### src/rtl/sram_ctrl_pkg.sv
// rtl/sram_ctrl_pkg.sv - shared types, width defaults and helpers for the two-port SRAM initiator
//
// Contents:
//   ADDR_W_DEF / DATA_W_DEF / RESP_DEPTH_DEF : default geometry of the 64 x 24 macro
//   port_req_t                               : one request (write, addr, wdata)
//   cnt_w()                                  : width of a count that must reach depth
//   CNT_W_DEF                                : FIFO count width for the default depth
package sram_ctrl_pkg;

    localparam int ADDR_W_DEF     = 6;
    localparam int DATA_W_DEF     = 24;
    localparam int RESP_DEPTH_DEF = 2;

    typedef struct packed {
        logic                  write;
        logic [ADDR_W_DEF-1:0] addr;
        logic [DATA_W_DEF-1:0] wdata;
    } port_req_t;

    // A count of 0..depth inclusive needs one more code than depth entries.
    function automatic int cnt_w(input int depth);
        return $clog2(depth + 1);
    endfunction

    localparam int CNT_W_DEF = cnt_w(RESP_DEPTH_DEF);

endpackage

### src/rtl/sram2rw_port_ctrl_if.sv
// rtl/sram2rw_port_ctrl_if.sv - one request/response channel of the two-port SRAM initiator
//
// Signals:
//   req_valid/req_ready/req_write/req_addr/req_wdata : request handshake
//   resp_valid/resp_ready/resp_rdata                 : read response handshake
// Modports:
//   master : the requester (cache/tag logic)
//   slave  : the controller
interface sram2rw_port_ctrl_if
    import sram_ctrl_pkg::*;
#(
    parameter int ADDR_W = ADDR_W_DEF,
    parameter int DATA_W = DATA_W_DEF
);
    logic              req_valid;
    logic              req_ready;
    logic              req_write;
    logic [ADDR_W-1:0] req_addr;
    logic [DATA_W-1:0] req_wdata;
    logic              resp_valid;
    logic              resp_ready;
    logic [DATA_W-1:0] resp_rdata;

    modport master (
        output req_valid, req_write, req_addr, req_wdata, resp_ready,
        input  req_ready, resp_valid, resp_rdata
    );

    modport slave (
        input  req_valid, req_write, req_addr, req_wdata, resp_ready,
        output req_ready, resp_valid, resp_rdata
    );

endinterface

### src/rtl/sram_resp_fifo.sv
// rtl/sram_resp_fifo.sv - first-word fall-through response FIFO with occupancy count
//
// Ports:
//   clock, reset_n      : clock, asynchronous active-low reset
//   push, push_data     : write side (never pushed while full; caller enforces credits)
//   pop                 : consume the word presented on out_data
//   out_valid, out_data : head of queue; a push into an empty FIFO shows up the same cycle
//   count               : stored entries (a same-cycle fall-through word is not counted)
module sram_resp_fifo #(
    parameter int DATA_W = 24,
    parameter int DEPTH  = 2,
    parameter int CNT_W  = 2
) (
    input  logic              clock,
    input  logic              reset_n,
    input  logic              push,
    input  logic [DATA_W-1:0] push_data,
    input  logic              pop,
    output logic              out_valid,
    output logic [DATA_W-1:0] out_data,
    output logic [CNT_W-1:0]  count
);

    localparam int PTR_W = (DEPTH > 1) ? $clog2(DEPTH) : 1;

    logic [DATA_W-1:0] mem [DEPTH];
    logic [PTR_W-1:0]  wr_ptr;
    logic [PTR_W-1:0]  rd_ptr;
    logic              empty;
    logic              store;
    logic              drain;

    function automatic logic [PTR_W-1:0] ptr_inc(input logic [PTR_W-1:0] p);
        return (p == PTR_W'(DEPTH - 1)) ? '0 : p + PTR_W'(1);
    endfunction

    assign empty     = (count == '0);
    assign out_valid = ~empty | push;
    // Zero when idle so the response data reads 0 out of reset.
    assign out_data  = ~empty ? mem[rd_ptr] : (push ? push_data : '0);

    // Push and pop on an empty FIFO is a pure pass-through: nothing is stored.
    assign store = push & ~(empty & pop);
    assign drain = pop & ~empty;

    always_ff @(posedge clock or negedge reset_n) begin
        if (!reset_n) begin
            wr_ptr <= '0;
            rd_ptr <= '0;
            count  <= '0;
        end else begin
            if (store) wr_ptr <= ptr_inc(wr_ptr);
            if (drain) rd_ptr <= ptr_inc(rd_ptr);
            count <= count + CNT_W'(store) - CNT_W'(drain);
        end
    end

    always_ff @(posedge clock) begin
        if (store) mem[wr_ptr] <= push_data;
    end

endmodule

### src/rtl/sram2rw_port_ctrl.sv
// rtl/sram2rw_port_ctrl.sv - dual valid/ready initiator for a two-port 64x24 SRAM macro
//
// Ports:
//   clock, reset_n       : sole clock (also the macro clock), asynchronous active-low reset
//   a, b                 : request/response channels; a drives macro port 1, b drives port 2
//   sram_csb1/2          : macro chip select, active-low
//   sram_web1/2          : macro write enable, active-low
//   sram_oeb1/2          : macro read enable, active-low
//   sram_a1/2, sram_i1/2 : macro address / write data (hold last value when idle)
//   sram_o1/2            : macro registered read data (valid the cycle after a read)
// Build option:
//   SRAM_CTRL_BYPASS_EN  : a same-cycle, same-address read/write across ports returns the
//                          write data instead of the macro's old data
module sram2rw_port_ctrl
    import sram_ctrl_pkg::*;
#(
    parameter int ADDR_W     = ADDR_W_DEF,
    parameter int DATA_W     = DATA_W_DEF,
    parameter int RESP_DEPTH = RESP_DEPTH_DEF
) (
    input  logic                 clock,
    input  logic                 reset_n,
    sram2rw_port_ctrl_if.slave   a,
    sram2rw_port_ctrl_if.slave   b,
    output logic                 sram_csb1,
    output logic                 sram_web1,
    output logic                 sram_oeb1,
    output logic [ADDR_W-1:0]    sram_a1,
    output logic [DATA_W-1:0]    sram_i1,
    input  logic [DATA_W-1:0]    sram_o1,
    output logic                 sram_csb2,
    output logic                 sram_web2,
    output logic                 sram_oeb2,
    output logic [ADDR_W-1:0]    sram_a2,
    output logic [DATA_W-1:0]    sram_i2,
    input  logic [DATA_W-1:0]    sram_o2
);

    localparam int CNT_W = cnt_w(RESP_DEPTH);

    logic              a_ready, b_ready;
    logic              a_acc, b_acc;
    logic              a_inflight, b_inflight;
    logic              a_pop, b_pop;
    logic [CNT_W-1:0]  a_cnt, b_cnt;
    logic [CNT_W:0]    a_occ, b_occ;
    logic              same_addr, collision;
    logic [ADDR_W-1:0] a_addr_q, b_addr_q;
    logic [DATA_W-1:0] a_wdata_q, b_wdata_q;
    logic [DATA_W-1:0] a_push_data, b_push_data;

    // Credits: stored responses plus the read whose data lands next cycle. A pop this
    // cycle frees its slot immediately, so ready can rise while a response drains.
    assign a_occ = {1'b0, a_cnt} + (CNT_W+1)'(a_inflight) - (CNT_W+1)'(a_pop);
    assign b_occ = {1'b0, b_cnt} + (CNT_W+1)'(b_inflight) - (CNT_W+1)'(b_pop);

    // Two writes to one word in one cycle: port a wins, port b retries next cycle.
    assign same_addr = (a.req_addr == b.req_addr);
    assign collision = a.req_valid & b.req_valid & a.req_write & b.req_write & same_addr;

    assign a_ready = reset_n & (a_occ < (CNT_W+1)'(RESP_DEPTH));
    assign b_ready = reset_n & (b_occ < (CNT_W+1)'(RESP_DEPTH)) & ~collision;

    assign a.req_ready = a_ready;
    assign b.req_ready = b_ready;
    assign a_acc = a.req_valid & a_ready;
    assign b_acc = b.req_valid & b_ready;

    // Macro drive: strobes only in the accept cycle; address/data hold when idle.
    assign sram_csb1 = ~a_acc;
    assign sram_web1 = ~(a_acc & a.req_write);
    assign sram_oeb1 = ~(a_acc & ~a.req_write);
    assign sram_a1   = a_acc ? a.req_addr : a_addr_q;
    assign sram_i1   = (a_acc & a.req_write) ? a.req_wdata : a_wdata_q;

    assign sram_csb2 = ~b_acc;
    assign sram_web2 = ~(b_acc & b.req_write);
    assign sram_oeb2 = ~(b_acc & ~b.req_write);
    assign sram_a2   = b_acc ? b.req_addr : b_addr_q;
    assign sram_i2   = (b_acc & b.req_write) ? b.req_wdata : b_wdata_q;

    always_ff @(posedge clock or negedge reset_n) begin
        if (!reset_n) begin
            a_inflight <= 1'b0;
            b_inflight <= 1'b0;
            a_addr_q   <= '0;
            b_addr_q   <= '0;
            a_wdata_q  <= '0;
            b_wdata_q  <= '0;
        end else begin
            a_inflight <= a_acc & ~a.req_write;
            b_inflight <= b_acc & ~b.req_write;
            if (a_acc)               a_addr_q  <= a.req_addr;
            if (b_acc)               b_addr_q  <= b.req_addr;
            if (a_acc & a.req_write) a_wdata_q <= a.req_wdata;
            if (b_acc & b.req_write) b_wdata_q <= b.req_wdata;
        end
    end

`ifdef SRAM_CTRL_BYPASS_EN
    logic              a_byp_q, b_byp_q;
    logic [DATA_W-1:0] a_byp_data, b_byp_data;

    // The macro returns old data on a read/write race; remember the racing write so the
    // response can carry the new word instead.
    always_ff @(posedge clock or negedge reset_n) begin
        if (!reset_n) begin
            a_byp_q    <= 1'b0;
            b_byp_q    <= 1'b0;
            a_byp_data <= '0;
            b_byp_data <= '0;
        end else begin
            a_byp_q    <= a_acc & ~a.req_write & b_acc & b.req_write & same_addr;
            b_byp_q    <= b_acc & ~b.req_write & a_acc & a.req_write & same_addr;
            a_byp_data <= b.req_wdata;
            b_byp_data <= a.req_wdata;
        end
    end

    assign a_push_data = a_byp_q ? a_byp_data : sram_o1;
    assign b_push_data = b_byp_q ? b_byp_data : sram_o2;
`else
    assign a_push_data = sram_o1;
    assign b_push_data = sram_o2;
`endif

    assign a_pop = a.resp_valid & a.resp_ready;
    assign b_pop = b.resp_valid & b.resp_ready;

    sram_resp_fifo #(.DATA_W(DATA_W), .DEPTH(RESP_DEPTH), .CNT_W(CNT_W)) u_a_fifo (
        .clock     (clock),
        .reset_n   (reset_n),
        .push      (a_inflight),
        .push_data (a_push_data),
        .pop       (a_pop),
        .out_valid (a.resp_valid),
        .out_data  (a.resp_rdata),
        .count     (a_cnt)
    );

    sram_resp_fifo #(.DATA_W(DATA_W), .DEPTH(RESP_DEPTH), .CNT_W(CNT_W)) u_b_fifo (
        .clock     (clock),
        .reset_n   (reset_n),
        .push      (b_inflight),
        .push_data (b_push_data),
        .pop       (b_pop),
        .out_valid (b.resp_valid),
        .out_data  (b.resp_rdata),
        .count     (b_cnt)
    );

endmodule
### src/flat_wrapper.sv
// flat-port wrapper written by rule: the top's interface ports become plain ports
module sram2rw_port_ctrl_flat import sram_ctrl_pkg::*;
#(
    parameter int ADDR_W     = ADDR_W_DEF,
    parameter int DATA_W     = DATA_W_DEF,
    parameter int RESP_DEPTH = RESP_DEPTH_DEF
)
  (clock, reset_n, sram_csb1, sram_web1, sram_oeb1, sram_a1, sram_i1, sram_o1, sram_csb2, sram_web2, sram_oeb2, sram_a2, sram_i2, sram_o2, a_req_valid, a_req_write, a_req_addr, a_req_wdata, a_resp_ready, a_req_ready, a_resp_valid, a_resp_rdata, b_req_valid, b_req_write, b_req_addr, b_req_wdata, b_resp_ready, b_req_ready, b_resp_valid, b_resp_rdata);
  sram2rw_port_ctrl_if #(.ADDR_W(ADDR_W), .DATA_W(DATA_W)) a_i ();
  sram2rw_port_ctrl_if #(.ADDR_W(ADDR_W), .DATA_W(DATA_W)) b_i ();
  input  logic clock;
  input  logic reset_n;
  output logic sram_csb1;
  output logic sram_web1;
  output logic sram_oeb1;
  output logic [ADDR_W-1:0] sram_a1;
  output logic [DATA_W-1:0] sram_i1;
  input  logic [DATA_W-1:0] sram_o1;
  output logic sram_csb2;
  output logic sram_web2;
  output logic sram_oeb2;
  output logic [ADDR_W-1:0] sram_a2;
  output logic [DATA_W-1:0] sram_i2;
  input  logic [DATA_W-1:0] sram_o2;
  input wire logic [$bits(a_i.req_valid)-1:0] a_req_valid;
  input wire logic [$bits(a_i.req_write)-1:0] a_req_write;
  input wire logic [$bits(a_i.req_addr)-1:0] a_req_addr;
  input wire logic [$bits(a_i.req_wdata)-1:0] a_req_wdata;
  input wire logic [$bits(a_i.resp_ready)-1:0] a_resp_ready;
  output wire logic [$bits(a_i.req_ready)-1:0] a_req_ready;
  output wire logic [$bits(a_i.resp_valid)-1:0] a_resp_valid;
  output wire logic [$bits(a_i.resp_rdata)-1:0] a_resp_rdata;
  input wire logic [$bits(b_i.req_valid)-1:0] b_req_valid;
  input wire logic [$bits(b_i.req_write)-1:0] b_req_write;
  input wire logic [$bits(b_i.req_addr)-1:0] b_req_addr;
  input wire logic [$bits(b_i.req_wdata)-1:0] b_req_wdata;
  input wire logic [$bits(b_i.resp_ready)-1:0] b_resp_ready;
  output wire logic [$bits(b_i.req_ready)-1:0] b_req_ready;
  output wire logic [$bits(b_i.resp_valid)-1:0] b_resp_valid;
  output wire logic [$bits(b_i.resp_rdata)-1:0] b_resp_rdata;
  assign a_i.req_valid = a_req_valid;
  assign a_i.req_write = a_req_write;
  assign a_i.req_addr = a_req_addr;
  assign a_i.req_wdata = a_req_wdata;
  assign a_i.resp_ready = a_resp_ready;
  assign a_req_ready = a_i.req_ready;
  assign a_resp_valid = a_i.resp_valid;
  assign a_resp_rdata = a_i.resp_rdata;
  assign b_i.req_valid = b_req_valid;
  assign b_i.req_write = b_req_write;
  assign b_i.req_addr = b_req_addr;
  assign b_i.req_wdata = b_req_wdata;
  assign b_i.resp_ready = b_resp_ready;
  assign b_req_ready = b_i.req_ready;
  assign b_resp_valid = b_i.resp_valid;
  assign b_resp_rdata = b_i.resp_rdata;
  sram2rw_port_ctrl #(.ADDR_W(ADDR_W), .DATA_W(DATA_W), .RESP_DEPTH(RESP_DEPTH)) u_core (.clock(clock), .reset_n(reset_n), .a(a_i), .b(b_i), .sram_csb1(sram_csb1), .sram_web1(sram_web1), .sram_oeb1(sram_oeb1), .sram_a1(sram_a1), .sram_i1(sram_i1), .sram_o1(sram_o1), .sram_csb2(sram_csb2), .sram_web2(sram_web2), .sram_oeb2(sram_oeb2), .sram_a2(sram_a2), .sram_i2(sram_i2), .sram_o2(sram_o2));
endmodule
### config.mk
export PLATFORM = ihp-sg13g2
export DESIGN_NAME = sram2rw_port_ctrl_flat
export DESIGN_NICKNAME = d
export VERILOG_FILES = /design/src/rtl/sram_ctrl_pkg.sv /design/src/rtl/sram2rw_port_ctrl_if.sv /design/src/rtl/sram_resp_fifo.sv /design/src/rtl/sram2rw_port_ctrl.sv /design/src/flat_wrapper.sv
export SDC_FILE = /design/constraint.sdc
export NUM_CORES = 1
export LEC_CHECK = 0
export ABC_AREA = 1
export BUFFER_PORTS_ARGS = -buffer_cell sg13g2_buf_2
export CAP_MARGIN = 20
export CORE_MARGIN = 20
export CORE_UTILIZATION = 54
export CTS_BUF_LIST = sg13g2_buf_16
export CTS_CLUSTER_SIZE = 4
export DETAILED_ROUTE_END_ITERATION = 16
export HOLD_SLACK_MARGIN = 0.08
export PLACE_DENSITY_LB_ADDON = 0.15
export SLEW_MARGIN = 20
export SYNTH_ARGS = -nofsm -noshare
export SYNTH_HDL_FRONTEND = slang
export SYNTH_SLANG_ARGS = --single-unit
### constraint.sdc
create_clock -name clock -period 1.51 [get_ports clock]
set_clock_uncertainty 0.05 [all_clocks]
set_input_delay 0.302 -clock clock [delete_from_list [all_inputs] [get_ports clock]]
set_output_delay 0.302 -clock clock [all_outputs]
set_load 0.01 [all_outputs]
==> results of run 1 <==
## logic make-up (layout without fill, tap and decap cells)
logic type	after synthesis	after routing
AOI/OAI and AO/OA	149	149
xor gates and xnor gates	10	10
buffers and inverters	139	599
DFF	166	166
other	1	96
and+or+nand+nor	480	480
## sequential cells by signal, indices dropped and copies added (netlist names)
name / flops
u_core.u_a_fifo.mem: 48
u_core.u_b_fifo.mem: 48
u_core.a_wdata_q: 24
u_core.b_wdata_q: 24
u_core.a_addr_q: 6
u_core.b_addr_q: 6
u_core.u_a_fifo.count: 2
u_core.u_b_fifo.count: 2
u_core.a_inflight: 1
u_core.b_inflight: 1
u_core.u_a_fifo.rd_ptr: 1
u_core.u_a_fifo.wr_ptr: 1
u_core.u_b_fifo.rd_ptr: 1
u_core.u_b_fifo.wr_ptr: 1
## cell type report
cell class,instances,share of cell area [%]
tie,96,3.071
clock buffer,49,9.795
clock inverter,6,0.1439
timing repair buffer,476,22.73
multi-input combinational,639,26.61
inverter,68,1.767
sequential,166,35.88
## routing by layer
layer / track usage (%) / up-vias / part of all wire [%] / wire (um)
Metal3: 18.45 / 640 / 40 / 19010
Metal5: 0 / - / 0.33 / 154
Metal2: 30.83 / 4372 / 49 / 23310
Metal1: - / 4238 / - / -
Metal4: 0.5478 / 18 / 10 / 4768
## power by group
group / total, mW / switching (mW) / internal (mW)
clock: 6.54 / 1.83 / 4.71
sequential: 9.34 / 0.697 / 8.64
combinational: 8.49 / 4.37 / 4.11
## worst max path at each step
stage | start | end | slack (ns) | cells after the start
floorplan | b_resp_ready | sram_i2[14] | 0.04 | 11
global placement | a_resp_ready | sram_a1[1] | -0.17 | 10
detailed placement | b_resp_ready | sram_i2[4] | -0.21 | 11
CTS | u_core.u_b_fifo.count[1] | sram_i2[8] | -0.30 | 12
global route | u_core.u_b_fifo.count[1] | sram_i2[11] | -0.80 | 15
finish | u_core.u_b_fifo.count[1] | sram_i2[11] | -0.73 | 15
## placed cells by master (no fill, tap or decap), drive strengths merged
cell type / netlist / routed
buf: 71 / 525
nand2: 251 / 251
dfrbpq: 166 / 166
o21ai: 144 / 144
nand2b: 96 / 96
tiehi: 1 / 96
inv: 68 / 74
nand4: 60 / 60
nand3: 58 / 58
xnor2: 10 / 10
nor2: 8 / 8
a21oi: 5 / 5
nor2b: 4 / 4
nand3b: 2 / 2
and2: 1 / 1
## worst max-delay path: cells and delay by family (launching register included)
kind	cells	cell delay, ns
and+or+nand+nor	9	0.80
buffers and inverters	6	0.60
DFF	1	0.20
## through the flow
step | total power, mW | setup slack (ns) | TNS, ns | utilization (%) | hold WS (ns)
after floorplan | 12.47 | 0.03877 | 0 | - | 0.2157
after global placement | 15.06 | -0.1708 | -7.130 | 69.94 | 0.2244
after detailed placement | 15.22 | -0.2059 | -9.936 | 69.94 | 0.2285
after CTS | 22.47 | -0.3017 | -18.62 | 82.25 | 0.1377
after global routing | 25.24 | -0.7988 | -50.39 | 86.81 | 0.1487
final | 24.37 | -0.7319 | -40.29 | 86.81 | 0.1634
## timing repair
action	CTS	global route
endpoints found under the setup margin	116	119
pin swaps	19	49
setup buffers	53	50
gates resized for setup	123	156
==> results.toml, run 1 <==
[sta]
max-slew-margin-rel_pct = 88.23
period_share_pct = 148.5
finalCriticalPeriod_ns = 2.242
max_freq_mhz = 446.0
worstMarginPinSlew_ns = 0.2951
hold_viol_final = 0
rsz0062_at_grt = "yes"
finalMaxSlewViolations = 0
worst_slack_ns = -0.7319
setup_viol = 130
drv_fanout = 1

[route]
drcViolationCount = 0
wl_um = 47240
avgViaCountPerCell = 6.179
first_pass_iters = 5
wl_per_cell_um = 31.49
num_vias = 9268
drt_iter0_markers = 910
ant_nets = 0

[placed_design]
dp_hpwl_um = 25980
numPortBuffers = 233
placed_area_mm2 = 0.01828
dp.cells = 1367
place_congestion = 0.6247

[finish]
drive_gt1_share_pct = 35.73
seq_area_mm2 = 0.008141
stdcell_area_mm2 = 0.02269
nNetsFinal = 1612
multi_input_area_mm2 = 0.006038
stdcell_count = 1500
areaGrowthSynthToFinish_pct = 54.53
fill_cells = 735
antenna_cells = 0

[power_and_ir_drop]
pwr_density_cell_mw_per_mm2 = 1074
peakVddDrop_uv = 20450
leakage_nw = 485.1

[clock_tree]
clk_latency_ns = 0.29
clk_pin_slew_ns = 0.02
cts_max_path_buffers = 3
cts_hold_buf = 0
htree_num_levels = 5
numCtsBuffers = 49
tritoncts = "built"
cts-root-buf = "buf_16"
clkSinkCount = 166

[die]
tap_cells = 0
chipWidth_um = 204.9
fp-row-count = 42
die_area_mm2 = 0.04198
ioPinCount = 234
dieHeight_um = 204.9
initial_core_util_pct = 56.18
core_area_mm2 = 0.02614

[yosys]
synthMuxAreaShare_pct = 0
mappedNetlistArea_mm2 = 0.01468
synth_compound_area_share_pct = 9.243
synthTopCellsByArea = "dfrbpq_1, nand2_1, o21ai_1"
synth_xor_area_share_pct = 0.9885
synth-seq-cells = 166
ys_types = 23
syn_inst = 945
yosysSeqAreaShare_pct = 55.38
synth_warnings = 1
yosys.area_share.simple_pct = 27.47
synth.largest_area_cell = "dfrbpq_1"
synth_top_area_share_pct = 55.38
ys_top_cells_by_count = "nand2_1, dfrbpq_1, o21ai_1"
synthFlopType = "dfrbpq_1"
synth_most_common_cell = "nand2_1"
syn_avg_cell_area_um2 = 15.54
synth_comb_area_leader = "simple AND/OR/NAND/NOR gates"

[critical_path]
reg2reg_depth = 22
cp.required_ns = 1.16
arrival_ns = 1.89
critical_path.max_fanout = 8
rrSetupSlack_ns = -0.48
crit_chain = "nor2_2 > nor2b_2 > buf_8 > buf_1 > nand3_1 > nand2_1 > nand2_1 > nand2_2 > nand3_1 > buf_2 > buf_8 > nand2_2 > nand2_2 > buf_2 > buf_8"
rr_endpoint = "u_core.u_b_fifo.rd_ptr"
critPathSlowestCell = "dfrbpq_2"
critPathKind = "register to primary output"
worst_setup_path_end_kind = "primary output"
critPathMaxStageDelay_ns = 0.20
regToRegStartpoint = "u_core.u_b_fifo.count[1]"
start_kind = "register"

[grt]
grt_pass1_wl_um = 58530
grt_pass1_vias = 8402
grt_max_degree = 17
antenna_found_initial = 0
grt-ovfl-total = 0
grt_util_all_layers_pct = 12.09

[flow_run]
drv_cap = 0

[status]
violations = "max-fanout violations, negative setup slack"
status = "finished, violations left"

[hold_path]
holdPathEnd = "u_core.a_wdata_q[3]"
worstHoldStart = "a_req_wdata[3]"
worstHoldPathCells = 3
min_path_type = "primary input to register"
No activity file was read; power rests on OpenSTA's default activity.
==> run 2, diff against run 1 <==
--- a/config.mk
+++ b/config.mk
@@ -7,10 +7,10 @@
 export LEC_CHECK = 0
 export ABC_AREA = 1
 export BUFFER_PORTS_ARGS = -buffer_cell sg13g2_buf_2
-export CAP_MARGIN = 20
+export CAP_MARGIN = 5
 export CORE_MARGIN = 20
 export CORE_UTILIZATION = 54
-export CTS_BUF_LIST = sg13g2_buf_16
+export CTS_BUF_LIST = sg13g2_buf_4 sg13g2_buf_8 sg13g2_buf_16
 export CTS_CLUSTER_SIZE = 4
 export DETAILED_ROUTE_END_ITERATION = 16
 export HOLD_SLACK_MARGIN = 0.08
==> run 2 against run 1 <==
Effect of this change:
- critical path depth shrank 2
- global-route usage grew 1.9 points
- non-clock buffer count grew 65
- die area is the same
- final cell count grew 4.3%
- clock power shrank 27%
- register-to-register slack lost 0.03 ns
- routed wire length grew 12%
- the run still ends with max-fanout violations, negative setup slack unresolved
==> results.toml, run 2 (same netlist as run 1, synthesis figures left out) <==
[status]
status = "finished, violations left"
violations = "max-fanout violations, negative setup slack"

[critical_path]
critical_path.max_fanout = 5
path_buf_inv = 5
worst_setup_path_end_kind = "primary output"
critPathKind = "register to primary output"
crit_path_frequent_cell = "nand2_2"
cp.required_ns = 1.16
start_kind = "register"
critPathSlowestCell = "dfrbpq_2"
crit_family = "simple AND/OR/NAND/NOR gates"
critPathMaxStageDelay_ns = 0.20
arrival_ns = 1.88
crit_chain = "nor2_2 > nor2b_2 > nand2_2 > nand2_2 > nand2_2 > a21oi_2 > buf_2 > buf_2 > buf_8 > nand4_1 > nand2_2 > buf_2 > buf_8"

[die]
dieHeight_um = 204.9
tap_cells = 0
core_area_mm2 = 0.02614
chipWidth_um = 204.9
ioPinCount = 234
initial_core_util_pct = 56.18
die_area_mm2 = 0.04198
fp-row-count = 42

[finish]
layout_commonest_cell = "buf_2"
stdcell_count = 1565
fill_cells = 680
fin_util_pct = 88.37
nNetsFinal = 1677
drive_gt1_share_pct = 35.53
areaGrowthSynthToFinish_pct = 57.31
top_regs = "u_core.u_a_fifo.mem x48, u_core.u_b_fifo.mem x48"
antenna_cells = 0
stdcell_area_mm2 = 0.02310
layout_common_cells = "buf_2, dfrbpq_1, buf_1, o21ai_1, nand2_2"

[grt]
grt_pass1_wl_um = 67230
antenna_found_initial = 0
grt-ovfl-total = 0
grt_max_degree = 17
grt_pass1_vias = 9261
grt_util_all_layers_pct = 13.95

[placed_design]
place_congestion = 0.6247
dp.cells = 1367
dp_hpwl_um = 25980
placed_area_mm2 = 0.01828
numPortBuffers = 233
dp_slack_ns = -0.2059

[sta]
setup_viol = 160
rsz0062_at_grt = "yes"
max-slew-margin-rel_pct = 88.07
max_freq_mhz = 448.3
hold_viol_final = 0
finalCriticalPeriod_ns = 2.231
worst_slack_ns = -0.7206
finalMaxSlewViolations = 0
worstMarginPinSlew_ns = 0.2992
setup_tns_ns = -51.17
hold_ws_ns = 0.09935
period_share_pct = 147.7
drv_fanout = 1

[power_and_ir_drop]
power_mw = 23.51
leakage_nw = 473.7
peakVddDrop_uv = 14170
internal-power_mw = 16.39
p_sw_share_pct = 30.28
seq_power_share_pct = 39.9
power_frac_comb_pct = 39.7
pwr-share-clk_pct = 20.4
pwr_density_cell_mw_per_mm2 = 1018
switchingPower_mw = 7.119

[route]
ant_nets = 0
drcViolationCount = 0
wl_um = 53020
num_vias = 10009
drt_iter0_markers = 1010
avgViaCountPerCell = 6.396
first_pass_iters = 5
wl_per_cell_um = 33.88

[clock_tree]
clk_pin_slew_ns = 0.03
cts-root-buf = "buf_8"
cts_max_path_buffers = 3
htree_num_levels = 5
clk_latency_ns = 0.37
clkSinkCount = 166
numCtsBuffers = 49
tritoncts = "built"

[hold_path]
min_path_type = "primary input to register"

[flow_run]
drv_cap = 0
==> run 2: cell types whose count changed in the layout (fill, tap and decap cells not counted), moves of 2 or more <==
cell / change
buf_1: +7
buf_16: -33
dlygate4sd3_1: +40
inv_2: +3
nand2_1: +2
buf_8: +51
inv_1: -3
nand2_2: -2
==> run 2: worst register-to-register path, delay by kind of cell (launching register included) <==
kind	cells	stage delay, ns
flops	1	0.20
simple gates	2	0.16
buf+inv	18	1.40
xor+xnor	1	0.07
==> run 2: cell type report <==
cell class | count | area, um^2 | share of cell area (%)
Clock buffer | 49 | 1504 | 6.512
Clock inverter | 6 | 32.66 | 0.1414
Inverter | 68 | 399.2 | 1.728
Multi-Input combinational cell | 639 | 6031 | 26.11
Sequential cell | 166 | 8143 | 35.25
Tie cell | 96 | 696.7 | 3.016
Timing Repair Buffer | 541 | 6292 | 27.24
==> run 2: power groups by stage <==
stage | clock, mW | combinational, mW | sequential [mW]
2_1_floorplan | 0 | 3.48 | 8.99
3_3_place_gp | 0 | 5.94 | 9.12
3_5_place_dp | 0 | 6.05 | 9.16
4_1_cts | 4.61 | 7.38 | 9.19
5_1_grt | 4.94 | 9.90 | 9.48
6_report | 4.79 | 9.33 | 9.38
==> run 2: routing by layer <==
metal | share of wire, % | global-route usage, % | wire length (um)
Metal2 | 46 | 35.44 | 24200
Metal3 | 42 | 20.82 | 22050
Metal4 | 12 | 1.348 | 6542
Metal5 | 0.44 | 0 | 234
==> run 2: final timing paths <==
path	cells past startpoint	endpoint	slack, ns	startpoint
hold reg to reg	2	u_core.u_a_fifo.mem[1][13]	0.23	u_core.u_a_fifo.mem[1][13]
setup / recovery	13	sram_i2[11]	-0.72	u_core.u_b_fifo.count[1]
setup reg to reg	21	u_core.u_b_fifo.rd_ptr	-0.51	u_core.u_b_fifo.count[1]
max in group asynchronous	5	u_core.a_wdata_q[16]	0.25	reset_n
min in group asynchronous	2	u_core.b_wdata_q[11]	0.33	reset_n
hold / removal	3	u_core.u_b_fifo.mem[0][7]	0.1	sram_o2[7]
==> run 2: repair_timing <==
action / in CTS / in global routing
hold buffers: 39 / 1
pin swaps: 29 / 50
endpoints found under the setup margin: 116 / 132
setup buffers: 107 / 68
gates resized for setup: 180 / 153
hold endpoints to repair: 41 / 1
==> run 3, diff against run 2 <==
==> constraint.sdc (replaced) <==
create_clock -name clock -period 2.3 [get_ports clock]
set_clock_uncertainty 0.05 [all_clocks]
set_input_delay 0.46 -clock clock [delete_from_list [all_inputs] [get_ports clock]]
set_output_delay 0.46 -clock clock [all_outputs]
set_load 0.01 [all_outputs]
==> run 3 against run 2 <==
Effect of this change:
- the flow finishes with violations (max-fanout violations)
- register-to-register slack improved by 1.4 ns
- critical path type unchanged
- setup slack better by 0.83 ns
- power shrank 45%
- sequential share of layout area rose by 6.8 points
- flip-flop and latch count did not move
- count of clock-buffer cells in the layout unchanged
==> results.toml, run 3 (same netlist as run 1, synthesis figures left out) <==
[clock_tree]
cts-root-buf = "buf_8"
clk_latency_ns = 0.37
cts_max_path_buffers = 3
htree_num_levels = 5
tritoncts = "built"
clkSinkCount = 166
numCtsBuffers = 49
clk_pin_slew_ns = 0.03

[die]
core_area_mm2 = 0.02614
fp-row-count = 42
ioPinCount = 234
dieHeight_um = 204.9
die_area_mm2 = 0.04198
tap_cells = 0
chipWidth_um = 204.9
initial_core_util_pct = 56.18

[status]
violations = "max-fanout violations"
status = "finished, violations left"

[placed_design]
dp_hpwl_um = 25300
numPortBuffers = 233
dp_slack_ns = 0.08792
dp.cells = 1307
place_congestion = 0.6251

[finish]
drive_gt1_share_pct = 23.64
seq_area_mm2 = 0.008136
fill_cells = 1200
nNetsFinal = 1487
layout_commonest_cell = "buf_2"
top_regs = "u_core.u_a_fifo.mem x48, u_core.u_b_fifo.mem x48"
areaGrowthSynthToFinish_pct = 31.83
layout_common_cells = "buf_2, nand2_1, dfrbpq_1, o21ai_1"
stdcell_count = 1375
multi_input_area_mm2 = 0.005547
antenna_cells = 0

[hold_path]
worstHoldStart = "a_req_write"
holdPathEnd = "u_core.a_inflight"
worstHoldPathCells = 2
min_path_type = "primary input to register"

[route]
wl_um = 32270
first_pass_iters = 4
avgViaCountPerCell = 5.391
drcViolationCount = 0
num_vias = 7412
wl_per_cell_um = 23.47
ant_nets = 0
drt_iter0_markers = 304

[sta]
setup_tns_ns = 0
max-slew-margin-rel_pct = 88.77
drv_fanout = 1
hold_viol_final = 0
hold_ws_ns = 0.1850
finalMaxSlewViolations = 0
worst_slack_ns = 0.1114
period_share_pct = 95.16
setup_viol = 0
worstMarginPinSlew_ns = 0.2817
finalCriticalPeriod_ns = 2.189
max_freq_mhz = 456.9

[critical_path]
arrival_ns = 1.68
critical_path.max_fanout = 5
rr_endpoint = "u_core.u_b_fifo.mem[1][9]"
reg2reg_depth = 9
rrSetupSlack_ns = 0.86
cp.required_ns = 1.79
worst_setup_path_end_kind = "primary output"
critPathKind = "register to primary output"
regToRegStartpoint = "u_core.u_b_fifo.count[0]"
start_kind = "register"

[grt]
metal4_usage_pct = 0
grt_util_all_layers_pct = 10.04
gr-max-usage-layer = "Metal2"
grt_pass1_vias = 7768
grt_max_degree = 17
metal3_usage_pct = 17.26
grt-ovfl-total = 0
antenna_found_initial = 0
grt_pass1_wl_um = 49230
metal2_usage_pct = 23.55

[power_and_ir_drop]
power_mw = 12.88
peakVddDrop_uv = 11560
leakage_nw = 558.8
pwr_density_cell_mw_per_mm2 = 665.3

[flow_run]
drv_cap = 0
==> run 3: per-stage QoR <==
step           instance area [um^2]  utilization, %
5_1_grt                       19360           74.06
4_1_cts                       19210           73.49
3_3_place_gp                  17630           67.43
6_report                      19360           74.06
3_5_place_dp                  17630           67.43
2_1_floorplan                 15370               -
==> run 3: worst max path at each step <==
stage | start | endpoint | slack (ns) | cells past startpoint
floorplan | b_resp_ready | sram_i2[14] | 0.51 | 11
global placement | b_resp_ready | sram_i2[14] | 0.14 | 12
detailed placement | b_resp_ready | sram_i2[14] | 0.09 | 12
CTS | u_core.u_b_fifo.count[1] | sram_i2[1] | 0.001 | 11
global route | u_core.u_b_fifo.count[0] | sram_i2[23] | -0.03 | 12
finish | u_core.u_b_fifo.count[0] | sram_i2[20] | 0.11 | 12
==> run 3: area by class of cell <==
type | instances | area share (%)
inverters | 68 | 1.950
clock buffers | 49 | 7.770
repair buffers | 351 | 15.83
multi-input cells | 639 | 28.65
clock inverters | 6 | 0.1687
flip-flops and latches | 166 | 42.03
tie cells | 96 | 3.599
==> run 3: per-layer routing <==
metal	routed length [um]	part of all wire, %
Metal4	496	1.5
Metal2	16460	51
Metal3	15320	47
Metal5	0	0
==> run 3: repair_timing <==
action	4_1_cts	5_1_grt
gates cloned	0	0
resized for setup	2	27
hold buffers	0	0
endpoints found under the setup margin	13	61
pin swaps	2	4
setup buffers	5	8
==> run 3: critical path: stages, from the launching register on <==
cell and delay (ns):
dfrbpq_1 0.20, nor2_2 0.06, nor2b_2 0.09, nand2_2 0.11, nand2_2 0.06, nand2_1 0.07
a21oi_2 0.12, nand3_1 0.16, buf_2 0.13, buf_2 0.09, nand2_1 0.04, nand2_1 0.07
buf_2 0.10
==> run 3: where the power goes <==
part | switching, mW | total [mW] | internal [mW]
combinational | 2.14 | 3.86 | 1.72
sequential | 0.345 | 6.01 | 5.66
clock | 0.946 | 3.01 | 2.07
